This design was run with modified .lib files in place of the original ASAP7 PDK's. Gate delays, capacitances and power were changed (see the excerpt below), so these are not the results of the original ASAP7. The PDK's .lef, .gds and wire RC files are unchanged.

--- src/rtl/riscv_pkg.sv ---
// Shared RISC-V pipeline definitions: datapath widths, ALU opcodes and the
// operand forward-select encoding used by the EX operand stage.
package riscv_pkg;

    localparam int XLEN = 32;
    localparam int RA_W = 5;

    typedef enum logic [3:0] {
        ALU_ADD  = 4'b0000,
        ALU_SUB  = 4'b0001,
        ALU_SLL  = 4'b0010,
        ALU_SLT  = 4'b0011,
        ALU_SLTU = 4'b0100,
        ALU_XOR  = 4'b0101,
        ALU_SRA  = 4'b0110,
        ALU_SRL  = 4'b0111,
        ALU_OR   = 4'b1000,
        ALU_AND  = 4'b1001,
        ALU_BEQ  = 4'b1010,
        ALU_BNE  = 4'b1011,
        ALU_BLT  = 4'b1100,
        ALU_BGE  = 4'b1101
    } alu_op_t;

    typedef enum logic [1:0] {
        FWD_NONE = 2'd0,
        FWD_MEM  = 2'd1,
        FWD_WB   = 2'd2,
        FWD_ZERO = 2'd3
    } fwd_sel_t;

endpackage

--- src/rtl/fwd_mux.sv ---
// Per-operand source select: x0 / MEM / WB / held data, plus the stall and
// WB-refresh match terms. Forwarding paths exist only with EX_OPERAND_FWD_EN.
module fwd_mux #(
    parameter int XLEN = riscv_pkg::XLEN,
    parameter int RA_W = riscv_pkg::RA_W
) (
    input  logic [RA_W-1:0] src_addr,
    input  logic [XLEN-1:0] held_data,
    input  logic            used,
    input  logic            mem_reg_wr,
    input  logic [RA_W-1:0] mem_rd,
    input  logic [XLEN-1:0] mem_result,
    input  logic            mem_is_load,
    input  logic            wb_reg_wr,
    input  logic [RA_W-1:0] wb_rd,
    input  logic [XLEN-1:0] wb_result,
    output logic [XLEN-1:0] fwd_data,
    output logic            stall,
    output logic            refresh
);
    import riscv_pkg::*;

    fwd_sel_t sel;
    logic     is_zero, mem_hit, wb_hit;

    assign is_zero = (src_addr == '0);
    assign mem_hit = mem_reg_wr && (mem_rd == src_addr) && !is_zero;
    assign wb_hit  = wb_reg_wr && (wb_rd == src_addr) && !is_zero;
    // A WB write to this source lands in the held copy on the next edge.
    assign refresh = wb_hit;

`ifdef EX_OPERAND_FWD_EN
    always_comb begin
        sel = FWD_NONE;
        if (is_zero)                      sel = FWD_ZERO;
        else if (mem_hit && !mem_is_load) sel = FWD_MEM;
        else if (wb_hit)                  sel = FWD_WB;
    end
    assign stall = used && mem_hit && mem_is_load;
`else
    logic unused_load;
    assign unused_load = mem_is_load;
    always_comb begin
        sel = is_zero ? FWD_ZERO : FWD_NONE;
    end
    // Without bypass paths, wait until every in-flight write has been refreshed.
    assign stall = used && (mem_hit || wb_hit);
`endif

    always_comb begin
        case (sel)
            FWD_ZERO: fwd_data = '0;
            FWD_MEM:  fwd_data = mem_result;
            FWD_WB:   fwd_data = wb_result;
            default:  fwd_data = held_data;
        endcase
    end

endmodule

--- src/rtl/ex_operand_stage.sv ---
// ID/EX register and ALU operand select with RAW hazard handling.
// Define EX_OPERAND_FWD_EN for MEM/WB forwarding; otherwise hazards stall.
module ex_operand_stage #(
    parameter int XLEN = riscv_pkg::XLEN,
    parameter int RA_W = riscv_pkg::RA_W
) (
    input  logic            clk,
    input  logic            rst_n,
    input  logic            id_valid,
    output logic            id_ready,
    input  logic [XLEN-1:0] id_pc,
    input  logic [RA_W-1:0] id_rs1_addr,
    input  logic [RA_W-1:0] id_rs2_addr,
    input  logic [XLEN-1:0] id_rs1_data,
    input  logic [XLEN-1:0] id_rs2_data,
    input  logic [XLEN-1:0] id_imm,
    input  logic [RA_W-1:0] id_rd,
    input  logic            id_reg_wr,
    input  logic [3:0]      id_alu_op,
    input  logic            id_src_a_pc,
    input  logic            id_src_b_imm,
    input  logic            flush,
    input  logic            mem_reg_wr,
    input  logic [RA_W-1:0] mem_rd,
    input  logic [XLEN-1:0] mem_result,
    input  logic            mem_is_load,
    input  logic            wb_reg_wr,
    input  logic [RA_W-1:0] wb_rd,
    input  logic [XLEN-1:0] wb_result,
    input  logic            ex_ready,
    output logic            ex_valid,
    output logic [XLEN-1:0] data_one,
    output logic [XLEN-1:0] data_two,
    output logic [3:0]      alu_op,
    output logic [XLEN-1:0] ex_rs2_val,
    output logic [XLEN-1:0] ex_pc,
    output logic [RA_W-1:0] ex_rd,
    output logic            ex_reg_wr
);
    import riscv_pkg::*;

    logic            held_valid, reg_wr_q, src_a_pc_q, src_b_imm_q;
    logic [XLEN-1:0] pc_q, imm_q, rs1_data_q, rs2_data_q;
    logic [RA_W-1:0] rs1_addr_q, rs2_addr_q, rd_q;
    logic [3:0]      alu_op_q;
    logic [XLEN-1:0] fwd_rs1, fwd_rs2;
    logic            stall_rs1, stall_rs2, refresh_rs1, refresh_rs2;
    logic            hazard, capture;

    fwd_mux #(.XLEN(XLEN), .RA_W(RA_W)) u_fwd_rs1 (
        .src_addr(rs1_addr_q), .held_data(rs1_data_q), .used(!src_a_pc_q),
        .mem_reg_wr(mem_reg_wr), .mem_rd(mem_rd), .mem_result(mem_result),
        .mem_is_load(mem_is_load), .wb_reg_wr(wb_reg_wr), .wb_rd(wb_rd),
        .wb_result(wb_result), .fwd_data(fwd_rs1), .stall(stall_rs1),
        .refresh(refresh_rs1)
    );

    fwd_mux #(.XLEN(XLEN), .RA_W(RA_W)) u_fwd_rs2 (
        .src_addr(rs2_addr_q), .held_data(rs2_data_q), .used(!src_b_imm_q),
        .mem_reg_wr(mem_reg_wr), .mem_rd(mem_rd), .mem_result(mem_result),
        .mem_is_load(mem_is_load), .wb_reg_wr(wb_reg_wr), .wb_rd(wb_rd),
        .wb_result(wb_result), .fwd_data(fwd_rs2), .stall(stall_rs2),
        .refresh(refresh_rs2)
    );

    assign hazard   = stall_rs1 || stall_rs2;
    assign ex_valid = held_valid && !hazard;
    // flush frees the slot so the redirect target can enter on the same edge.
    assign id_ready = !held_valid || (ex_ready && !hazard) || flush;
    assign capture  = id_valid && id_ready;

    assign data_one   = src_a_pc_q  ? pc_q  : fwd_rs1;
    assign data_two   = src_b_imm_q ? imm_q : fwd_rs2;
    assign ex_rs2_val = fwd_rs2;
    assign alu_op     = alu_op_q;
    assign ex_pc      = pc_q;
    assign ex_rd      = rd_q;
    assign ex_reg_wr  = reg_wr_q;

    always_ff @(posedge clk or negedge rst_n) begin
        if (!rst_n) begin
            held_valid  <= 1'b0;
            pc_q        <= '0;
            rs1_addr_q  <= '0;
            rs2_addr_q  <= '0;
            rs1_data_q  <= '0;
            rs2_data_q  <= '0;
            imm_q       <= '0;
            rd_q        <= '0;
            reg_wr_q    <= 1'b0;
            alu_op_q    <= ALU_ADD;
            src_a_pc_q  <= 1'b0;
            src_b_imm_q <= 1'b0;
        end else if (capture) begin
            held_valid  <= 1'b1;
            pc_q        <= id_pc;
            rs1_addr_q  <= id_rs1_addr;
            rs2_addr_q  <= id_rs2_addr;
            rs1_data_q  <= id_rs1_data;
            rs2_data_q  <= id_rs2_data;
            imm_q       <= id_imm;
            rd_q        <= id_rd;
            reg_wr_q    <= id_reg_wr;
            alu_op_q    <= id_alu_op;
            src_a_pc_q  <= id_src_a_pc;
            src_b_imm_q <= id_src_b_imm;
        end else begin
            if (flush || (ex_valid && ex_ready)) held_valid <= 1'b0;
            if (flush)       reg_wr_q   <= 1'b0;
            if (refresh_rs1) rs1_data_q <= wb_result;
            if (refresh_rs2) rs2_data_q <= wb_result;
        end
    end

endmodule

--- config.mk ---
export PLATFORM = asap7
export DESIGN_NAME = ex_operand_stage
export DESIGN_NICKNAME = d
export VERILOG_FILES = /design/src/rtl/riscv_pkg.sv /design/src/rtl/fwd_mux.sv /design/src/rtl/ex_operand_stage.sv
export SDC_FILE = /design/constraint.sdc
export NUM_CORES = 1
export LEC_CHECK = 0
export BUFFER_PORTS_ARGS = -buffer_cell BUFx2_ASAP7_75t_R
export CORE_ASPECT_RATIO = 1.5
export CORE_MARGIN = 1.2
export CORE_UTILIZATION = 46
export CORNER = TC
export CTS_CLUSTER_SIZE = 14
export DETAILED_ROUTE_END_ITERATION = 7
export PLACE_DENSITY = 0.78
export RECOVER_POWER = 100
export SETUP_SLACK_MARGIN = 10.0
export SLEW_MARGIN = 20
export SYNTH_ARGS = -nofsm -noshare
export SYNTH_HDL_FRONTEND = slang
export SYNTH_SLANG_ARGS = --single-unit
export TC_NLDM_LIB_FILES = /design/modified/asap7sc7p5t_AO_RVT_TT_nldm_211120.lib /design/modified/asap7sc7p5t_INVBUF_RVT_TT_nldm_220122.lib /design/modified/asap7sc7p5t_OA_RVT_TT_nldm_211120.lib /design/modified/asap7sc7p5t_SIMPLE_RVT_TT_nldm_211120.lib /design/modified/asap7sc7p5t_SEQ_RVT_TT_nldm_220123.lib
--- constraint.sdc ---
# times in ps, capacitances in fF
create_clock -name clk -period 420 [get_ports clk]
set_input_delay 84 -clock clk [delete_from_list [all_inputs] [get_ports clk]]
set_output_delay 84 -clock clk [all_outputs]
set_load 5 [all_outputs]
--- asap7_excerpts/config.mk ---
# Excerpt of asap7/config.mk
# The design's config.mk overrides what is set with ?=.
export DONT_USE_CELLS          = *x1p*_ASAP7* *xp*_ASAP7*
export DONT_USE_CELLS          += SDF* ICG*
export IO_PLACER_H             ?= M4
export IO_PLACER_V             ?= M5
export PLACE_DENSITY ?= 0.60
export MIN_ROUTING_LAYER       ?= M2
export MIN_CLK_ROUTING_LAYER   ?= M4
export MAX_ROUTING_LAYER       ?= M7
--- asap7_excerpts/tech.lef ---
# Excerpt of asap7/lef/asap7_tech_1x_201209.lef
LAYER M2
  TYPE ROUTING ;
  DIRECTION HORIZONTAL ;
  WIDTH 0.018 ;
  PITCH 0.045 0.036 ;
END M2
LAYER M3
  TYPE ROUTING ;
  DIRECTION VERTICAL ;
  PITCH 0.036 ;
  WIDTH 0.018 ;
END M3
LAYER M4
  TYPE ROUTING ;
  DIRECTION HORIZONTAL ;
  PITCH 0.048 ;
  WIDTH 0.024 ;
END M4
LAYER M5
  TYPE ROUTING ;
  DIRECTION VERTICAL ;
  PITCH 0.048 ;
  WIDTH 0.024 ;
END M5
LAYER M6
  TYPE ROUTING ;
  DIRECTION HORIZONTAL ;
  PITCH 0.064 ;
  WIDTH 0.032 ;
END M6
LAYER M7
  TYPE ROUTING ;
  DIRECTION VERTICAL ;
  PITCH 0.064 ;
  WIDTH 0.032 ;
  TYPE ROUTING ;
  DIRECTION VERTICAL ;
END M7
# Excerpt of asap7/lef/asap7sc7p5t_28_R_1x_220121a.lef
SITE asap7sc7p5t
  CLASS CORE ;
  SIZE 0.054 BY 0.270 ;
END asap7sc7p5t
--- asap7_excerpts/setRC.tcl ---
# Excerpt of asap7/setRC.tcl
# kohm/um and fF/um, for estimates until the routed wires are extracted.
set_layer_rc -layer M2 -resistance 4.62311E-02 -capacitance 1.84542E-01
set_layer_rc -layer M3 -resistance 3.63251E-02 -capacitance 1.53955E-01
set_layer_rc -layer M4 -resistance 2.03083E-02 -capacitance 1.89434E-01
set_layer_rc -layer M5 -resistance 1.93005E-02 -capacitance 1.71593E-01
set_layer_rc -layer M6 -resistance 1.18619E-02 -capacitance 1.76146E-01
set_layer_rc -layer M7 -resistance 1.25311E-02 -capacitance 1.47030E-01
set_wire_rc -signal -resistance 3.23151E-02 -capacitance 1.73323E-01
set_wire_rc -clock -resistance 5.13971E-02 -capacitance 1.44549E-01
--- asap7_excerpts/modified/cells.lib ---
/* modified .lib: these are not the original PDK's values */
/* Excerpt of the modified library that the flow read. Cells: for some kinds of gate, the type with
   the most total area after synthesis (run 1). Some cells of the worst setup path after layout (run
   1) are included. Some of that path's arcs have their delay table, with only the index points near
   the path's slews and loads. Of an arc's conditions, only those that set its delay on the path are
   kept. The other tables are samples, cut to their first index points. All files have the units and
   conditions of the first. Other cells, attributes and tables are omitted. */
/* /design/modified/asap7sc7p5t_AO_RVT_TT_nldm_211120.lib (modified) */
library (asap7sc7p5t_AO_RVT_TT_nldm_211120) {
  delay_model : table_lookup;
  capacitive_load_unit (1,ff);
  leakage_power_unit : "1pW";
  time_unit : "1ps";
  voltage_unit : "1V";
  input_threshold_pct_fall : 50;
  input_threshold_pct_rise : 50;
  nom_voltage : 0.7;
  output_threshold_pct_fall : 50;
  output_threshold_pct_rise : 50;
  slew_lower_threshold_pct_fall : 10;
  slew_lower_threshold_pct_rise : 10;
  slew_upper_threshold_pct_fall : 90;
  slew_upper_threshold_pct_rise : 90;
  lu_table_template (delay_template_7x7_x1) {
    variable_1 : input_net_transition;
    variable_2 : total_output_net_capacitance;
  }
  cell (AO21x1_ASAP7_75t_R) {
    area : 0.08748;
    leakage_power () {
      value : 74.0131;
    }
    pin (Y) {
      direction : output;
      function : "(A1 * A2) + (B)";
    }
    pin (A1) {
      direction : input;
      capacitance : 0.683911;
    }
    pin (A2) {
      direction : input;
      capacitance : 0.701125;
    }
    pin (B) {
      direction : input;
      capacitance : 0.702007;
    }
  }
  cell (AO22x2_ASAP7_75t_R) {
    area : 0.1458;
    pin (Y) {
      direction : output;
      function : "(A1 * A2) + (B1 * B2)";
      timing () {
        related_pin : "B1";
        timing_sense : positive_unate;
        timing_type : combinational;
        when : "(!A1 * A2 * B2)";
        cell_fall (delay_template_7x7_x1) {
          index_1 ("10, 20");
          index_2 ("2.88, 5.76");
          values ( \
            "18.6734, 22.1335", \
            "20.45, 23.9353" \
          );
        }
      }
    }
    pin (A1) {
      direction : input;
      capacitance : 0.627539;
    }
    pin (A2) {
      direction : input;
      capacitance : 0.687174;
    }
    pin (B1) {
      direction : input;
      capacitance : 0.671714;
    }
    pin (B2) {
      direction : input;
      capacitance : 0.719416;
    }
  }
}
/* /design/modified/asap7sc7p5t_INVBUF_RVT_TT_nldm_220122.lib (modified) */
library (asap7sc7p5t_INVBUF_RVT_TT_nldm_211120) {
  lu_table_template (delay_template_7x7_x1) {
    variable_1 : input_net_transition;
    variable_2 : total_output_net_capacitance;
  }
  cell (BUFx2_ASAP7_75t_R) {
    area : 0.0729;
    leakage_power () {
      value : 85.9484;
    }
    pin (Y) {
      direction : output;
      function : "A";
      timing () {
        related_pin : "A";
        timing_sense : positive_unate;
        timing_type : combinational;
        cell_rise (delay_template_7x7_x1) {
          index_1 ("20, 40, 80");
          index_2 ("2.88, 5.76");
          values ( \
            "19.1363, 23.6513", \
            "23.28, 27.8422", \
            "28.866, 33.4612" \
          );
        }
      }
    }
    pin (A) {
      direction : input;
      capacitance : 0.512908;
    }
  }
  cell (BUFx3_ASAP7_75t_R) {
    area : 0.08748;
    pin (Y) {
      direction : output;
      function : "A";
      timing () {
        related_pin : "A";
        timing_sense : positive_unate;
        timing_type : combinational;
        cell_rise (delay_template_7x7_x1) {
          index_1 ("10, 20, 40");
          index_2 ("11.52, 23.04, 46.08");
          values ( \
            "23.705, 35.2261, 58.1304", \
            "26.0709, 37.5962, 60.503", \
            "30.171, 41.684, 64.4814" \
          );
        }
      }
    }
    pin (A) {
      direction : input;
      capacitance : 0.604406;
    }
  }
  cell (INVx1_ASAP7_75t_R) {
    area : 0.04374;
    leakage_power () {
      value : 29.6721;
    }
    pin (Y) {
      direction : output;
      function : "!A";
      timing () {
        related_pin : "A";
        timing_sense : negative_unate;
        timing_type : combinational;
        cell_rise (delay_template_7x7_x1) {
          index_1 ("5, 10");
          index_2 ("0.72, 1.44");
          values ( \
            "3.79893, 5.41269", \
            "4.78465, 6.38875" \
          );
        }
      }
    }
    pin (A) {
      direction : input;
      capacitance : 0.898896;
    }
  }
}
/* /design/modified/asap7sc7p5t_OA_RVT_TT_nldm_211120.lib (modified) */
library (asap7sc7p5t_OA_RVT_TT_nldm_211120) {
  lu_table_template (delay_template_7x7_x1) {
    variable_1 : input_net_transition;
    variable_2 : total_output_net_capacitance;
  }
  power_lut_template (power_template_7x7_x1) {
    variable_1 : input_transition_time;
    variable_2 : total_output_net_capacitance;
  }
  cell (OA211x2_ASAP7_75t_R) {
    area : 0.11664;
    leakage_power () {
      value : 72.8852;
    }
    pin (Y) {
      direction : output;
      function : "(A1 * B * C) + (A2 * B * C)";
      timing () {
        related_pin : "A1";
        timing_sense : positive_unate;
        timing_type : combinational;
        cell_rise (delay_template_7x7_x1) {
          index_1 ("5, 10, 20");
          index_2 ("1.44, 2.88, 5.76");
          values ( \
            "18.7554, 21.7403, 26.7237", \
            "19.76, 22.7485, 27.7261", \
            "21.9666, 24.9443, 29.9072" \
          );
        }
      }
      internal_power () {
        related_pin : "C";
        when : "(!A1 * A2 * B)";
        rise_power (power_template_7x7_x1) {
          index_1 ("5, 10");
          index_2 ("1.44, 2.88, 5.76");
          values ( \
            "0.220766, 0.228017, 0.237282", \
            "0.218453, 0.225868, 0.23577" \
          );
        }
      }
    }
    pin (A1) {
      direction : input;
      capacitance : 0.644281;
    }
    pin (A2) {
      direction : input;
      capacitance : 0.682319;
    }
    pin (B) {
      direction : input;
      capacitance : 0.519832;
    }
    pin (C) {
      direction : input;
      capacitance : 0.533879;
    }
  }
}
/* /design/modified/asap7sc7p5t_SIMPLE_RVT_TT_nldm_211120.lib (modified) */
library (asap7sc7p5t_SIMPLE_RVT_TT_nldm_211120) {
  lu_table_template (delay_template_7x7_x1) {
    variable_1 : input_net_transition;
    variable_2 : total_output_net_capacitance;
  }
  power_lut_template (power_template_7x7_x1) {
    variable_1 : input_transition_time;
    variable_2 : total_output_net_capacitance;
  }
  cell (AND3x1_ASAP7_75t_R) {
    area : 0.08748;
    leakage_power () {
      value : 81.6156;
    }
    pin (Y) {
      direction : output;
      function : "(A * B * C)";
    }
    pin (A) {
      direction : input;
      capacitance : 0.57796;
    }
    pin (B) {
      direction : input;
      capacitance : 0.541955;
    }
    pin (C) {
      direction : input;
      capacitance : 0.541244;
    }
  }
  cell (AND5x1_ASAP7_75t_R) {
    area : 0.11664;
    pin (Y) {
      direction : output;
      function : "(A * B * C * D * E)";
      timing () {
        related_pin : "C";
        timing_sense : positive_unate;
        timing_type : combinational;
        cell_rise (delay_template_7x7_x1) {
          index_1 ("40, 80");
          index_2 ("5.76, 11.52");
          values ( \
            "49.2725, 66.9408", \
            "53.9572, 71.755" \
          );
        }
      }
    }
    pin (A) {
      direction : input;
      capacitance : 0.505145;
    }
    pin (B) {
      direction : input;
      capacitance : 0.458309;
    }
    pin (C) {
      direction : input;
      capacitance : 0.457399;
    }
    pin (D) {
      direction : input;
      capacitance : 0.45881;
    }
    pin (E) {
      direction : input;
      capacitance : 0.494924;
    }
  }
  cell (NAND2x1_ASAP7_75t_R) {
    area : 0.08748;
    leakage_power () {
      value : 46.5301;
    }
    pin (Y) {
      direction : output;
      function : "(!A) + (!B)";
      timing () {
        related_pin : "A";
        timing_sense : negative_unate;
        timing_type : combinational;
        cell_rise (delay_template_7x7_x1) {
          index_1 ("5, 10");
          index_2 ("0.72, 1.44");
          values ( \
            "6.01872, 7.73795", \
            "7.01365, 8.78932" \
          );
        }
      }
    }
    pin (A) {
      direction : input;
      capacitance : 0.970379;
    }
    pin (B) {
      direction : input;
      capacitance : 0.970524;
    }
  }
  cell (NOR2x1_ASAP7_75t_R) {
    area : 0.08748;
    leakage_power () {
      value : 50.0583;
    }
    pin (Y) {
      direction : output;
      function : "(!A * !B)";
      timing () {
        related_pin : "B";
        timing_sense : negative_unate;
        timing_type : combinational;
        cell_rise (delay_template_7x7_x1) {
          index_1 ("20, 40");
          index_2 ("0.72, 1.44, 2.88");
          values ( \
            "11.1729, 14.4009, 19.6769", \
            "14.2648, 18.5766, 25.3531" \
          );
        }
      }
    }
    pin (A) {
      direction : input;
      capacitance : 1.41192;
    }
    pin (B) {
      direction : input;
      capacitance : 1.43422;
    }
  }
  cell (OR3x1_ASAP7_75t_R) {
    area : 0.08748;
    leakage_power () {
      value : 76.0656;
    }
    pin (Y) {
      direction : output;
      function : "(A) + (B) + (C)";
      timing () {
        related_pin : "A";
        timing_sense : positive_unate;
        timing_type : combinational;
        cell_rise (delay_template_7x7_x1) {
          index_1 ("5, 10, 20");
          index_2 ("0.72, 1.44");
          values ( \
            "7.58368, 9.32805", \
            "8.53883, 10.2799", \
            "10.1776, 11.9229" \
          );
        }
      }
      internal_power () {
        related_pin : "C";
        rise_power (power_template_7x7_x1) {
          index_1 ("5, 10, 20");
          index_2 ("0.72, 1.44");
          values ( \
            "0.116884, 0.121774", \
            "0.112575, 0.117374", \
            "0.108089, 0.111842" \
          );
        }
      }
    }
    pin (A) {
      direction : input;
      capacitance : 0.733471;
    }
    pin (B) {
      direction : input;
      capacitance : 0.685797;
    }
    pin (C) {
      direction : input;
      capacitance : 0.686152;
    }
  }
  cell (TIEHIx1_ASAP7_75t_R) {
    area : 0.04374;
    leakage_power () {
      value : 0.438416;
    }
    pin (H) {
      direction : output;
      function : "1";
    }
  }
  cell (XOR2x2_ASAP7_75t_R) {
    area : 0.16038;
    leakage_power () {
      value : 114.862;
    }
    pin (Y) {
      direction : output;
      function : "(A * !B) + (!A * B)";
      timing () {
        related_pin : "A";
        timing_sense : positive_unate;
        timing_type : combinational;
        when : "!B";
        cell_rise (delay_template_7x7_x1) {
          index_1 ("5, 10");
          index_2 ("1.44, 2.88, 5.76");
          values ( \
            "20.6056, 24.1002, 30.0894", \
            "21.6847, 25.1769, 31.166" \
          );
        }
      }
    }
    pin (A) {
      direction : input;
      capacitance : 1.17867;
    }
    pin (B) {
      direction : input;
      capacitance : 1.2442;
    }
  }
}
/* /design/modified/asap7sc7p5t_SEQ_RVT_TT_nldm_220123.lib (modified) */
library (asap7sc7p5t_SEQ_RVT_TT_nldm_220123) {
  lu_table_template (delay_template_7x7) {
    variable_1 : input_net_transition;
    variable_2 : total_output_net_capacitance;
  }
  power_lut_template (passive_power_template_7x1) {
    variable_1 : input_transition_time;
  }
  cell (DFFASRHQNx1_ASAP7_75t_R) {
    area : 0.37908;
    leakage_power () {
      value : 190.446;
    }
    pin (QN) {
      direction : output;
      function : "IQN";
      timing () {
        related_pin : "CLK";
        timing_sense : non_unate;
        timing_type : rising_edge;
        cell_rise (delay_template_7x7) {
          index_1 ("5, 10, 20");
          index_2 ("5.76, 11.52");
          values ( \
            "83.8552, 109.59", \
            "85.6887, 111.424", \
            "89.2488, 115.006" \
          );
        }
      }
    }
    pin (CLK) {
      direction : input;
      capacitance : 0.624914;
      internal_power () {
        when : "(!D * !RESETN * !SETN * !QN)";
        rise_power (passive_power_template_7x1) {
          index_1 ("5, 10, 20");
          values ( \
            "0.275024, 0.272031, 0.267005" \
          );
        }
      }
    }
    pin (D) {
      direction : input;
      capacitance : 0.758267;
    }
    pin (RESETN) {
      direction : input;
      capacitance : 0.998717;
    }
    pin (SETN) {
      direction : input;
      capacitance : 1.45726;
    }
    ff (IQN,IQNN) {
      clear : "!SETN";
      clocked_on : "CLK";
      next_state : "!D";
      preset : "!RESETN";
    }
  }
}
# results with the modified .lib
# Word-level counts from Yosys, hierarchy flattened
# Cells that the tools add are included.
# word_totals
register_bits	151
input_bits	232
elab_cells	68
output_inout_bits	140
# classes
n_reduce_logical	32
mux	14
eq_ne	10
# ops
operator	n
$mux 32	6
$pmux 32 s3	2
$eq 5x5->1	4
$logic_and 1x1->1	14
$logic_not 5->1	2
$eq 2x2->1 const B	4
$reduce_bool 2->1	4
$logic_not 1->1	6
$logic_or 1x1->1	6
$eq 2x1->1 const B	2
$mux 1	4
$mux 2	2

# Logic depth before layout (Yosys ltp)
# Gate-level depths: netlist (run 1).
# depth
depth_word	12
depth_mapped	10
ltp_nobuf	6

# Hierarchy
# Synthesis (run 1) repeated with hierarchy kept, for this count alone.
# hier_totals
hier_cells	946
hier_area_um2	128.362
# modules_own_cells
mod	instances	area_each_um2	cells_each	seq_area_each_um2
ex_operand_stage	1	117.719	840	57.241
fwd_mux	2	5.322	53	0.000

# Least setup slack after synthesis (run 1)
# OpenSTA, ideal clock, no wires.
# synth_path
kind	reg-to-output
from	register rs1_addr_q[2]
to	output port ex_valid
arrival_time_ps	246.7
n_path_buf	2
stages_incl_launch_ff	8
setup_slack_ps	89.3
t_required_ps	336.0
cell_sequence	DFFASRHQNx1 XOR2x2 AND5x1 AO22x1 AO22x2 BUFx6f BUFx3 NOR2x1
# synth_via
elab_chain_len	8
word_cells_on_any_way	13
cone_classes	eq/ne: 2; reduce/logical: 11
# synth_rtl
item	line_no	source
start, declared	ex_operand_stage.sv:44	logic [RA_W-1:0] rs1_addr_q, rs2_addr_q, rd_q;
start signal, assigned	ex_operand_stage.sv:97	rs1_addr_q <= id_rs1_addr;
$eq 5x5->1 (tied with other cells)	fwd_mux.sv:27	assign mem_hit = mem_reg_wr && (mem_rd == src_addr) && !is_zero;
$logic_and 1x1->1 (tied with other cells)	fwd_mux.sv:27	
$logic_and 1x1->1 (on tied branches)	fwd_mux.sv:27, fwd_mux.sv:28	
$logic_or 1x1->1 *	fwd_mux.sv:47	assign stall = used && (mem_hit || wb_hit);
$logic_and 1x1->1 *	fwd_mux.sv:47	
$logic_or 1x1->1 *	ex_operand_stage.sv:66	assign hazard = stall_rs1 || stall_rs2;
$logic_not 1->1 *	ex_operand_stage.sv:67	assign ex_valid = held_valid && !hazard;
$logic_and 1x1->1 *	ex_operand_stage.sv:67	
end, declared	ex_operand_stage.sv:31	output logic ex_valid,
# Every way passes the cells marked *; elsewhere a longest branch is shown, timed or not.

# Worst setup path in the final report (run 1)
# layout_path
from	register rs2_addr_q[1]
to	output port ex_valid
# layout_via
elab_chain_len	8
word_cells_on_any_way	13
cone_classes	eq/ne: 2; reduce/logical: 11
# layout_rtl
item	line_no	source
start, declared	ex_operand_stage.sv:44	
start signal, assigned	ex_operand_stage.sv:98	rs2_addr_q <= id_rs2_addr;
$eq 5x5->1 (tied with other cells)	fwd_mux.sv:27	
$logic_and 1x1->1 (tied with other cells)	fwd_mux.sv:27	
$logic_and 1x1->1 (on tied branches)	fwd_mux.sv:27, fwd_mux.sv:28	
$logic_or 1x1->1 *	fwd_mux.sv:47	
$logic_and 1x1->1 *	fwd_mux.sv:47	
$logic_or 1x1->1 *	ex_operand_stage.sv:66	
$logic_not 1->1 *	ex_operand_stage.sv:67	
$logic_and 1x1->1 *	ex_operand_stage.sv:67	
# Marked as above.

# Use of the excerpt's cells after synthesis (run 1)
# synth_cell_usage
cell	n	total_area_um2
DFFASRHQNx1	151	57.241
OR3x1	502	43.915
OA211x2	150	17.496
BUFx2	133	9.696
NOR2x1	98	8.573
AND3x1	85	7.436
AO21x1	64	5.599
INVx1	91	3.980
NAND2x1	40	3.499
XOR2x2	12	1.925
BUFx3	14	1.225
AND5x1	5	0.583
AO22x2	2	0.292
TIEHIx1	1	0.044
other types (15)	96	11.518
total	1444	173.021

# Slew, load and delay along the final worst setup path (run 1)
# With extracted wires. A load is pins plus wire; the timer also models wire resistance, so a delay can differ from the table's value at that load.
# layout_launch
kind	reg-to-output
launch_clock_arrival_ps	57.5
# layout_path_arcs
cell	pins	edge_in_out	wire_delay_in_ps	input_transition_ps	load_cap_fF	arc_delay_ps	t_out_ps
DFFASRHQNx1	CLK -> QN	rise -> rise	0.0	10.8	6.12	87.1	144.6
AND5x1	C -> Y	rise -> rise	1.2	72.1	3.20	45.0	190.8
BUFx3	A -> Y	rise -> rise	0.3	28.9	13.30	26.9	217.9
AOI211x1	B -> Y	rise -> fall	1.1	36.0	0.76	10.1	229.1
AO22x2	B1 -> Y	fall -> fall	0.1	13.6	3.08	19.5	248.6
AO22x1	B1 -> Y	fall -> fall	0.2	10.4	4.89	24.8	273.6
NOR2x1	B -> Y	fall -> rise	0.9	25.5	1.37	15.1	289.7
BUFx2	A -> Y	rise -> rise	0.3	20.7	5.12	22.5	312.5
# layout_capture
arrival_time_ps	313.0
t_required_ps	336.0
setup_slack_ps	23.0

# results with the modified .lib
==> results of run 1 <==
path summary, 6_finish.rpt:
kind / end / cells past startpoint
worst max register to register: rs1_data_q[20]$_DFFE_PN0P_ / 8
max in group asynchronous: rs2_addr_q[2]$_DFFE_PN0P_ / 2
worst min-delay path: ex_pc[12]$_DFFE_PN0P_ / 1
min in group clk: imm_q[28]$_DFFE_PN0P_ / 3
worst min register to register: ex_rd[4]$_DFFE_PN0P_ / 3
worst max-delay path: ex_valid / 7
registers in the layout, summed over array words and instances, names as in the netlist:
register     flops
alu_op           4
rs2_data_q      32
ex_reg_wr        1
held_valid       1
imm_q           32
src_a_pc_q       1
rs2_addr_q       5
rs1_data_q      32
rs1_addr_q       5
ex_rd            5
ex_pc           32
src_b_imm_q      1
cell type report:
| cell class | instances | area (sq um) |
|---|---|---|
| clock inverters | 12 | 0.933 |
| inverters | 91 | 3.99 |
| clock buffers | 20 | 5.74 |
| multi-input cells | 1041 | 98.9 |
| tie cells | 151 | 6.60 |
| fillers | 2140 | 163 |
| well taps | 174 | 5.07 |
| repair buffers | 383 | 29.4 |
| flip-flops and latches | 151 | 57.2 |
logic make-up (layout without fill, tap and decap cells):
group	after synthesis	after routing	share of synthesized area
simple gates	737	737	0.375
compound gates	291	291	0.186
buf+inv	251	506	0.0964
flops	151	151	0.331
xor+xnor	13	13	0.0121
other cells	1	151	0.000253
worst max-delay path, cell delays in order, from the launching register on:
cell and delay (ps):
DFFASRHQNx1 87, AND5x1 45, BUFx3 27, AOI211x1 10, AO22x2 19, AO22x1 25
NOR2x1 15, BUFx2 23
power by group through the flow:
stage	clock [uW]	combinational, uW	sequential, uW
6_report	527	890	551
5_1_grt	543	919	555
4_1_cts	529	889	551
3_5_place_dp	0	887	557
3_3_place_gp	0	880	557
2_1_floorplan	0	706	541
layer usage:
| layer | share of wire | global-route usage |
|---|---|---|
| M2 | 0.30 | 0.292 |
| M3 | 0.50 | 0.280 |
| M4 | 0.15 | 0.0449 |
| M5 | 0.052 | 0.0444 |
| M6 | 0 | 0 |
| M7 | 0 | 0 |
stage by stage:
stage	power, uW	hold slack, ps	area, sq um	utilization
floorplan	1250	61.6	180	-
global placement	1440	75.6	202	0.544
detailed placement	1440	76.2	202	0.544
CTS	1970	30.3	208	0.562
global route	2020	40.1	208	0.561
finish	1970	37.5	208	0.561
placed cells by master (no fill, tap or decap), drive strengths merged, types with 3 or more instances in the layout:
master,netlist,routed
XOR2,12,12
AND5,6,6
OA211,150,150
AO22,3,3
AOI211,4,4
OA21,33,33
BUF,160,403
NAND2,40,40
DFFASRHQN,151,151
TIEHI,1,151
INV,91,103
AND3,85,85
AO21,64,64
NOR2,98,98
OAI21,32,32
OR3,502,502
OAI22,3,3
==> flow_metrics.tcl, run 1 <==
set metrics [dict create \
    critPathLaunch "rs2_addr_q[1]$_DFFE_PN0P_" \
    hold_buffers 0 \
    cts.clk_slew.worst_paths_ps 12 \
    worstPathArrival_ps 313 \
    cp_max_fo 8 \
    cts_setup_buffers 0 \
    setup_slack_ps 23.0 \
    gp_congestion 0.583 \
    vias 16400 \
    synth_largest_area_cell "DFFASRHQNx1" \
    r2r_setup_slack_ps 57 \
    root_buffer "BUFx8" \
    cts_resized 0 \
    routedWlPerCell_um 2.76 \
    internal_power_uw 1130 \
    p_seq_frac 0.280 \
    avgSynthCellArea_sq_um 0.120 \
    ys_seq_area_frac 0.331 \
    synthesis.area_sq_um 173 \
    dp.cells 1991 \
    drc 0 \
    min_path_type "input pin to async pin" \
    grt_pass1_wl_um 8140 \
    worst_slew_pin_slew_ps 250 \
    p_sw_uw 835 \
    yosys-top-cells-count "OR3x1 (502), DFFASRHQNx1 (151), OA211x2 (150)" \
    io_pins 372 \
    p_clk_frac 0.268 \
    first_pass_iters 4 \
    post-dp-hpwl_um 4000 \
    synthFlopType "DFFASRHQNx1" \
    fin_crit_sh 0.945 \
    r2r-start "rs2_addr_q[1]$_DFFE_PN0P_" \
    areaGrowthSynthToFinish_pct 20.1 \
    setup.worst_path.end_class "primary output" \
    start_util 0.467 \
    vias_per_cell 8.09 \
    ys_ff_latch 151 \
    wl_m2_um 1700 \
    critPathRequiredTime_ps 336 \
    fin_cells 2023 \
    cts.htree.levels 4 \
    status "completed" \
    io_buffers 338 \
    grt_pass1_vias 14500 \
    ys_types 29 \
    fin_tns_setup_ps 0 \
    drv_slew 0 \
    grtUsageTotal 0.135 \
    setup_violations 0 \
    fin_skew_ps 5.57 \
    die-area_sq_um 477 \
    yosys_warnings 1 \
    min_period_ps 397 \
    netlist_instances 1444 \
    wl_m4_um 814 \
    p_sw_frac 0.424 \
    cts_tree "built" \
    antenna_cells 0 \
    num_rows 87 \
    maxCapViolCount 0 \
    wl_m3_um 2780 \
    timing.fmax_ghz 2.52 \
    clock_path_buffers 2 \
    grt_max_degree 106 \
    clock-sinks 151 \
    cts_buffers 17 \
    power_density_mw_per_mm2 9470 \
    postRouteAntennaNets 0 \
    post_route_cells_drive_above_1_share 0.333 \
    synthArstFlopShare 1.00 \
    crit_type "register to primary output" \
    nets 2068 \
    dieWidth_um 18.2 \
    pre_cts_slack_ps 79.1 \
    insertion_delay_ps 58 \
    peakVddDrop_uv 5140 \
    slew_headroom 0.218 \
    synth.top_cells.by_area "DFFASRHQNx1 (33%), OR3x1 (25%), OA211x2 (10%), BUFx2 (5.6%), NOR2x1 (5.0%)" \
    overflow 0 \
    rsz0062_at_grt "false" \
    combPwrFrac 0.452 \
    core_sq_um 370 \
    p_leak_uw 0.0944 \
    routed_wl_um 5590 \
    drt-initial-drc-count 512 \
    yosysMostFrequentCell "OR3x1" \
    die_h_um 26.2 \
    critPathLaunchType "register" \
    hold_viol_final 0 \
    synth.top_cell.area_share 0.331 \
]
Note: power is estimated with default switching activity, not from simulation.
==> run 2, diff against run 1 <==
CORE_ASPECT_RATIO = unset   (was 1.5)
# results with the modified .lib
==> run 2 against run 1 <==
The flow now finishes with violations (max-slew violations). Total power fell by 5.5%. Worst hold slack worse by 1.5 ps. Sequential power about the same. Routed wire length fell by 3.3%.
==> flow_metrics.tcl, run 2 (same netlist as run 1, synthesis figures left out) <==
set metrics [dict create \
    fin_crit_sh 0.988 \
    ff2ff_path_depth 8 \
    fin_area_sq_um 206 \
    insertion_delay_ps 64 \
    post-dp-hpwl_um 3800 \
    drc 0 \
    r2r_setup_slack_ps 5 \
    critPathLaunchType "register" \
    die-area_sq_um 475 \
    fin_tns_setup_ps 0 \
    cts_tree "built" \
    crit_type "register to register" \
    violations "max-slew violations" \
    status "finished with violations" \
    setup.worst_path.end "rs1_data_q[11]$_DFFE_PN0P_" \
    setup.worst_path.end_class "register" \
    critPathLaunch "rs2_addr_q[1]$_DFFE_PN0P_" \
    pre_cts_slack_ps 76.3 \
    p_total_uw 1860 \
    antenna_cells 0 \
    die_h_um 21.8 \
    hold_viol_final 0 \
    hold_buffers 0 \
    reg2reg_to "rs1_data_q[11]$_DFFE_PN0P_" \
    areaGrowthSynthToFinish_pct 18.8 \
    worst_slew_pin_slew_ps 344 \
    drt-initial-drc-count 470 \
    post_route_cells_drive_above_1_share 0.334 \
    vias_per_cell 8.18 \
    start_util 0.467 \
    num_rows 71 \
    nFillCells 2072 \
    clock_path_buffers 2 \
    io_buffers 338 \
    drv_slew 28 \
    final_cell_mix "OR3x1 (502), BUFx2 (346), DFFASRHQNx1 (151), TIEHIx1 (151), OA211x2 (150)" \
    fin_skew_ps 5.22 \
    routed_wl_um 5400 \
    postRouteAntennaNets 0 \
    placed_area_sq_um 201 \
    first_pass_iters 4 \
    grt_max_degree 98 \
    clock-sinks 151 \
    vias 16300 \
    rsz0062_at_grt "false" \
    power_density_mw_per_mm2 9050 \
    timing.hold.ws_ps 36.0 \
    setup_slack_ps 5.01 \
    peakVddDrop_uv 3560 \
    cp_max_fo 71 \
    timing.fmax_ghz 2.41 \
    core_sq_um 371 \
    grtUsageTotal 0.131 \
    grt_pass1_wl_um 7950 \
    worstPathArrival_ps 457 \
    r2r-start "rs2_addr_q[1]$_DFFE_PN0P_" \
    setup_violations 0 \
    grt_pass1_vias 14100 \
    cts_buffers 17 \
    p_leak_uw 0.0927 \
    routedWlPerCell_um 2.71 \
    critPathRequiredTime_ps 462 \
    root_buffer "BUFx4" \
    cts.htree.levels 4 \
    slew_headroom -0.0754 \
    layout_commonest_cell "OR3x1" \
    dieWidth_um 21.8 \
    min_path_type "input pin to async pin" \
    io_pins 372 \
    overflow 0 \
    maxCapViolCount 0 \
    gp_congestion 0.582 \
    nets 2070 \
    min_period_ps 415 \
    cts.clk_slew.worst_paths_ps 14 \
]
run 2: cell types whose count changed in the layout (fill, tap and decap cells not counted), sizes merged:
cell	delta
BUF	+6
INV	-4
run 2: area by class of cell:
| cell class | count | area (sq um) | area share |
|---|---|---|---|
| Multi-Input combinational cell | 1041 | 99.0 | 0.482 |
| Sequential cell | 151 | 57.2 | 0.278 |
| Timing Repair Buffer | 385 | 29.5 | 0.144 |
| Tie cell | 151 | 6.60 | 0.0321 |
| Clock buffer | 24 | 4.45 | 0.0216 |
| Tap cell | 142 | 4.14 | 0.0201 |
| Inverter | 91 | 3.99 | 0.0194 |
| Clock inverter | 8 | 0.569 | 0.00277 |
run 2: worst min path at each step:
stage                     slack (ps)  depth (start not counted)               endpoint                  start
after global placement            76                          3  alu_op[0]$_DFFE_PN0P_  alu_op[0]$_DFFE_PN0P_
after floorplan                   62                          0  alu_op[0]$_DFFE_PN0P_                  rst_n
after global routing              32                          1  ex_pc[26]$_DFFE_PN0P_                  rst_n
after CTS                         26                          1  ex_pc[25]$_DFFE_PN0P_                  rst_n
final                             36                          1  ex_pc[25]$_DFFE_PN0P_                  rst_n
after detailed placement          76                          3  alu_op[2]$_DFFE_PN0P_  alu_op[2]$_DFFE_PN0P_
run 2: metal layers:
metal | wire length, um | vias to the layer above | track usage
M7 | 0 | - | 0
M1 | - | 5793 | -
M5 | 283 | 4 | 0.0461
M6 | 1 | 0 | 0
M2 | 1740 | 8704 | 0.297
M4 | 801 | 240 | 0.0460
M3 | 2570 | 1565 | 0.256
run 2: critical path: stages (launching register included):
cell and delay (ps):
DFFASRHQNx1 75, BUFx3 23, XOR2x2 29, AND5x1 33, AO22x1 22, AO22x1 23, BUFx2 83, OR3x1 24
OA211x2 19
run 2: per-stage QoR:
stage | utilization | std cells
6_report | 0.555 | 1993
5_1_grt | 0.555 | 1993
4_1_cts | 0.555 | 1988
3_5_place_dp | 0.541 | 1956
3_3_place_gp | 0.541 | 1956
2_1_floorplan | - | 1594
run 2: power breakdown:
group | internal (uW) | switching [uW] | leakage [uW]
registers | 471 | 76.2 | 0.0180
clock network | 213 | 209 | 0.00448
logic | 378 | 512 | 0.0702
run 2: timing repair:
action	in CTS	in global routing
setup buffers	0	5
setup endpoints to repair	0	15
gates resized for setup	0	0
==> run 3, diff against run 2 <==
clock period = 460 ps   (was 420 ps; I/O delays follow)
# results with the modified .lib
==> run 3 against run 2 <==
The run still ends with max-slew violations unresolved. Sequential share of layout area up 0.15 points. Cell area down 0.55%. Clock power down 11%. Register-to-register slack better by 49 ps. Global-route usage up 0.10 points. Sequential power down 8.6%. Setup slack better by 25 ps. Flip-flop and latch count unchanged.
==> flow_metrics.tcl, run 3 (same netlist as run 1, synthesis figures left out) <==
set metrics [dict create \
    timing.fmax_ghz 2.32 \
    cts.htree.levels 4 \
    wl_m2_um 1770 \
    r2r-start "rs2_addr_q[0]$_DFFE_PN0P_" \
    critPathRequiredTime_ps 368 \
    maxCapViolCount 0 \
    final_cell_mix "OR3x1 (502), BUFx2 (344), DFFASRHQNx1 (151), TIEHIx1 (151), OA211x2 (150)" \
    regArea_sq_um 57.2 \
    layout_commonest_cell "OR3x1" \
    power_density_mw_per_mm2 8230 \
    p_leak_uw 0.0918 \
    cp_slowest_stage_delay_ps 88 \
    critPathLaunch "rs2_addr_q[0]$_DFFE_PN0P_" \
    hold_buffers 0 \
    slew_headroom -0.0429 \
    fin_crit_sh 0.935 \
    cp_max_fo 30 \
    min_path_type "input pin to async pin" \
    internal_power_uw 955 \
    grt_pass1_wl_um 8060 \
    combPwrFrac 0.480 \
    cts_setup_buffers 0 \
    die-area_sq_um 475 \
    worst_slew_pin_slew_ps 334 \
    p_seq_frac 0.298 \
    post_route_cells_drive_above_1_share 0.329 \
    crit_path_top_delay_cell "DFFASRHQNx1" \
    placed_area_sq_um 200 \
    post-dp-hpwl_um 3740 \
    crit_type "register to primary output" \
    antenna_cells 0 \
    ff2ff_path_depth 7 \
    p_total_uw 1680 \
    drv_slew 22 \
    setup_violations 0 \
    rsz0062_at_grt "false" \
    nFillCells 2035 \
    grtUsageTotal 0.132 \
    routed_wl_um 5420 \
    critPathLaunchType "register" \
    start_util 0.467 \
    io_buffers 338 \
    wl_m3_um 2570 \
    num_rows 71 \
    cts.clk_slew.worst_paths_ps 15 \
    vias_per_cell 8.25 \
    cts_resized 0 \
    root_buffer "BUFx4" \
    dieWidth_um 21.8 \
    r2r_setup_slack_ps 54 \
    p_sw_frac 0.432 \
    core_sq_um 371 \
    p_clk_frac 0.222 \
    insertion_delay_ps 64 \
    routedWlPerCell_um 2.74 \
    io_pins 372 \
    p_sw_uw 727 \
    multi_input_area_sq_um 98.9 \
    first_pass_iters 4 \
    grt_pass1_vias 14500 \
    setup_slack_ps 29.9 \
    crit_path_cell_trace "AND5x1, BUFx6f, NOR2x1, AO21x1, BUFx2" \
    fin_tns_setup_ps 0 \
    cts_buffers 17 \
    areaGrowthSynthToFinish_pct 18.1 \
    fin_skew_ps 5.47 \
    setup.worst_path.end_class "primary output" \
    reg2reg_to "rs1_data_q[21]$_DFFE_PN0P_" \
    min_period_ps 430 \
    setup.worst_path.end "data_two[9]" \
    vias 16300 \
    violations "max-slew violations" \
    fin_cells 1979 \
    status "finished with violations" \
    gp_congestion 0.573 \
    hold_viol_final 0 \
    drc 0 \
    peakVddDrop_uv 2950 \
    fin_area_sq_um 204 \
    overflow 0 \
    dp.cells 1947 \
    drt-initial-drc-count 532 \
    die_h_um 21.8 \
    grt_max_degree 152 \
    nets 2057 \
    clock-sinks 151 \
    postRouteAntennaNets 0 \
    worstPathArrival_ps 338 \
    pre_cts_slack_ps 91.7 \
    cts_tree "built" \
    wl_m4_um 798 \
    clock_path_buffers 2 \
]
==> run 3: changes by cell type in the layout (fill, tap and decap cells not counted), sizes merged <==
cell  delta
BUF     -15
INV      +1
==> run 3: area by class of cell <==
| class | instances | share of cell area |
|---|---|---|
| multi-input combinational | 1041 | 0.484 |
| sequential | 151 | 0.280 |
| timing repair buffer | 372 | 0.141 |
| tie | 151 | 0.0323 |
| tap | 142 | 0.0203 |
| clock buffer | 22 | 0.0202 |
| inverter | 91 | 0.0195 |
| clock inverter | 9 | 0.00307 |
==> run 3: power groups by stage <==
stage               clock network (uW)  logic, uW  registers (uW)
finish                             373        808             501
global placement                     0        799             508
floorplan                            0        644             494
detailed placement                   0        805             508
CTS                                376        807             502
global route                       387        836             505
==> run 3: metal layers <==
layer,GRT usage,up-vias,share of wire
M1,-,5766,-
M2,0.295,8772,0.33
M3,0.259,1551,0.47
M4,0.0517,236,0.15
M5,0.0433,2,0.051
M6,0,0,0
M7,0,-,0
==> run 3: stage by stage <==
step,utilization,hold WS [ps]
2_1_floorplan,-,69.6
3_3_place_gp,0.539,75.9
3_5_place_dp,0.539,75.9
5_1_grt,0.552,41.9
4_1_cts,0.552,34.0
6_report,0.552,43.6
==> run 3: worst min-delay path by stage <==
stage	to	from	depth (start not counted)
2_1_floorplan	alu_op[0]$_DFFE_PN0P_	rst_n	0
3_3_place_gp	ex_rd[3]$_DFFE_PN0P_	ex_rd[3]$_DFFE_PN0P_	3
3_5_place_dp	alu_op[3]$_DFFE_PN0P_	alu_op[3]$_DFFE_PN0P_	3
4_1_cts	ex_pc[25]$_DFFE_PN0P_	rst_n	1
5_1_grt	ex_pc[26]$_DFFE_PN0P_	rst_n	1
6_report	ex_pc[26]$_DFFE_PN0P_	rst_n	1
==> run 3: critical path: cells and delay by family (launching register included) <==
family	cells	cell delay [ps]
flip-flops	1	88
AO/OA/AOI/OAI	1	16
buffers and inverters	2	50
AND/OR/NAND/NOR	2	89
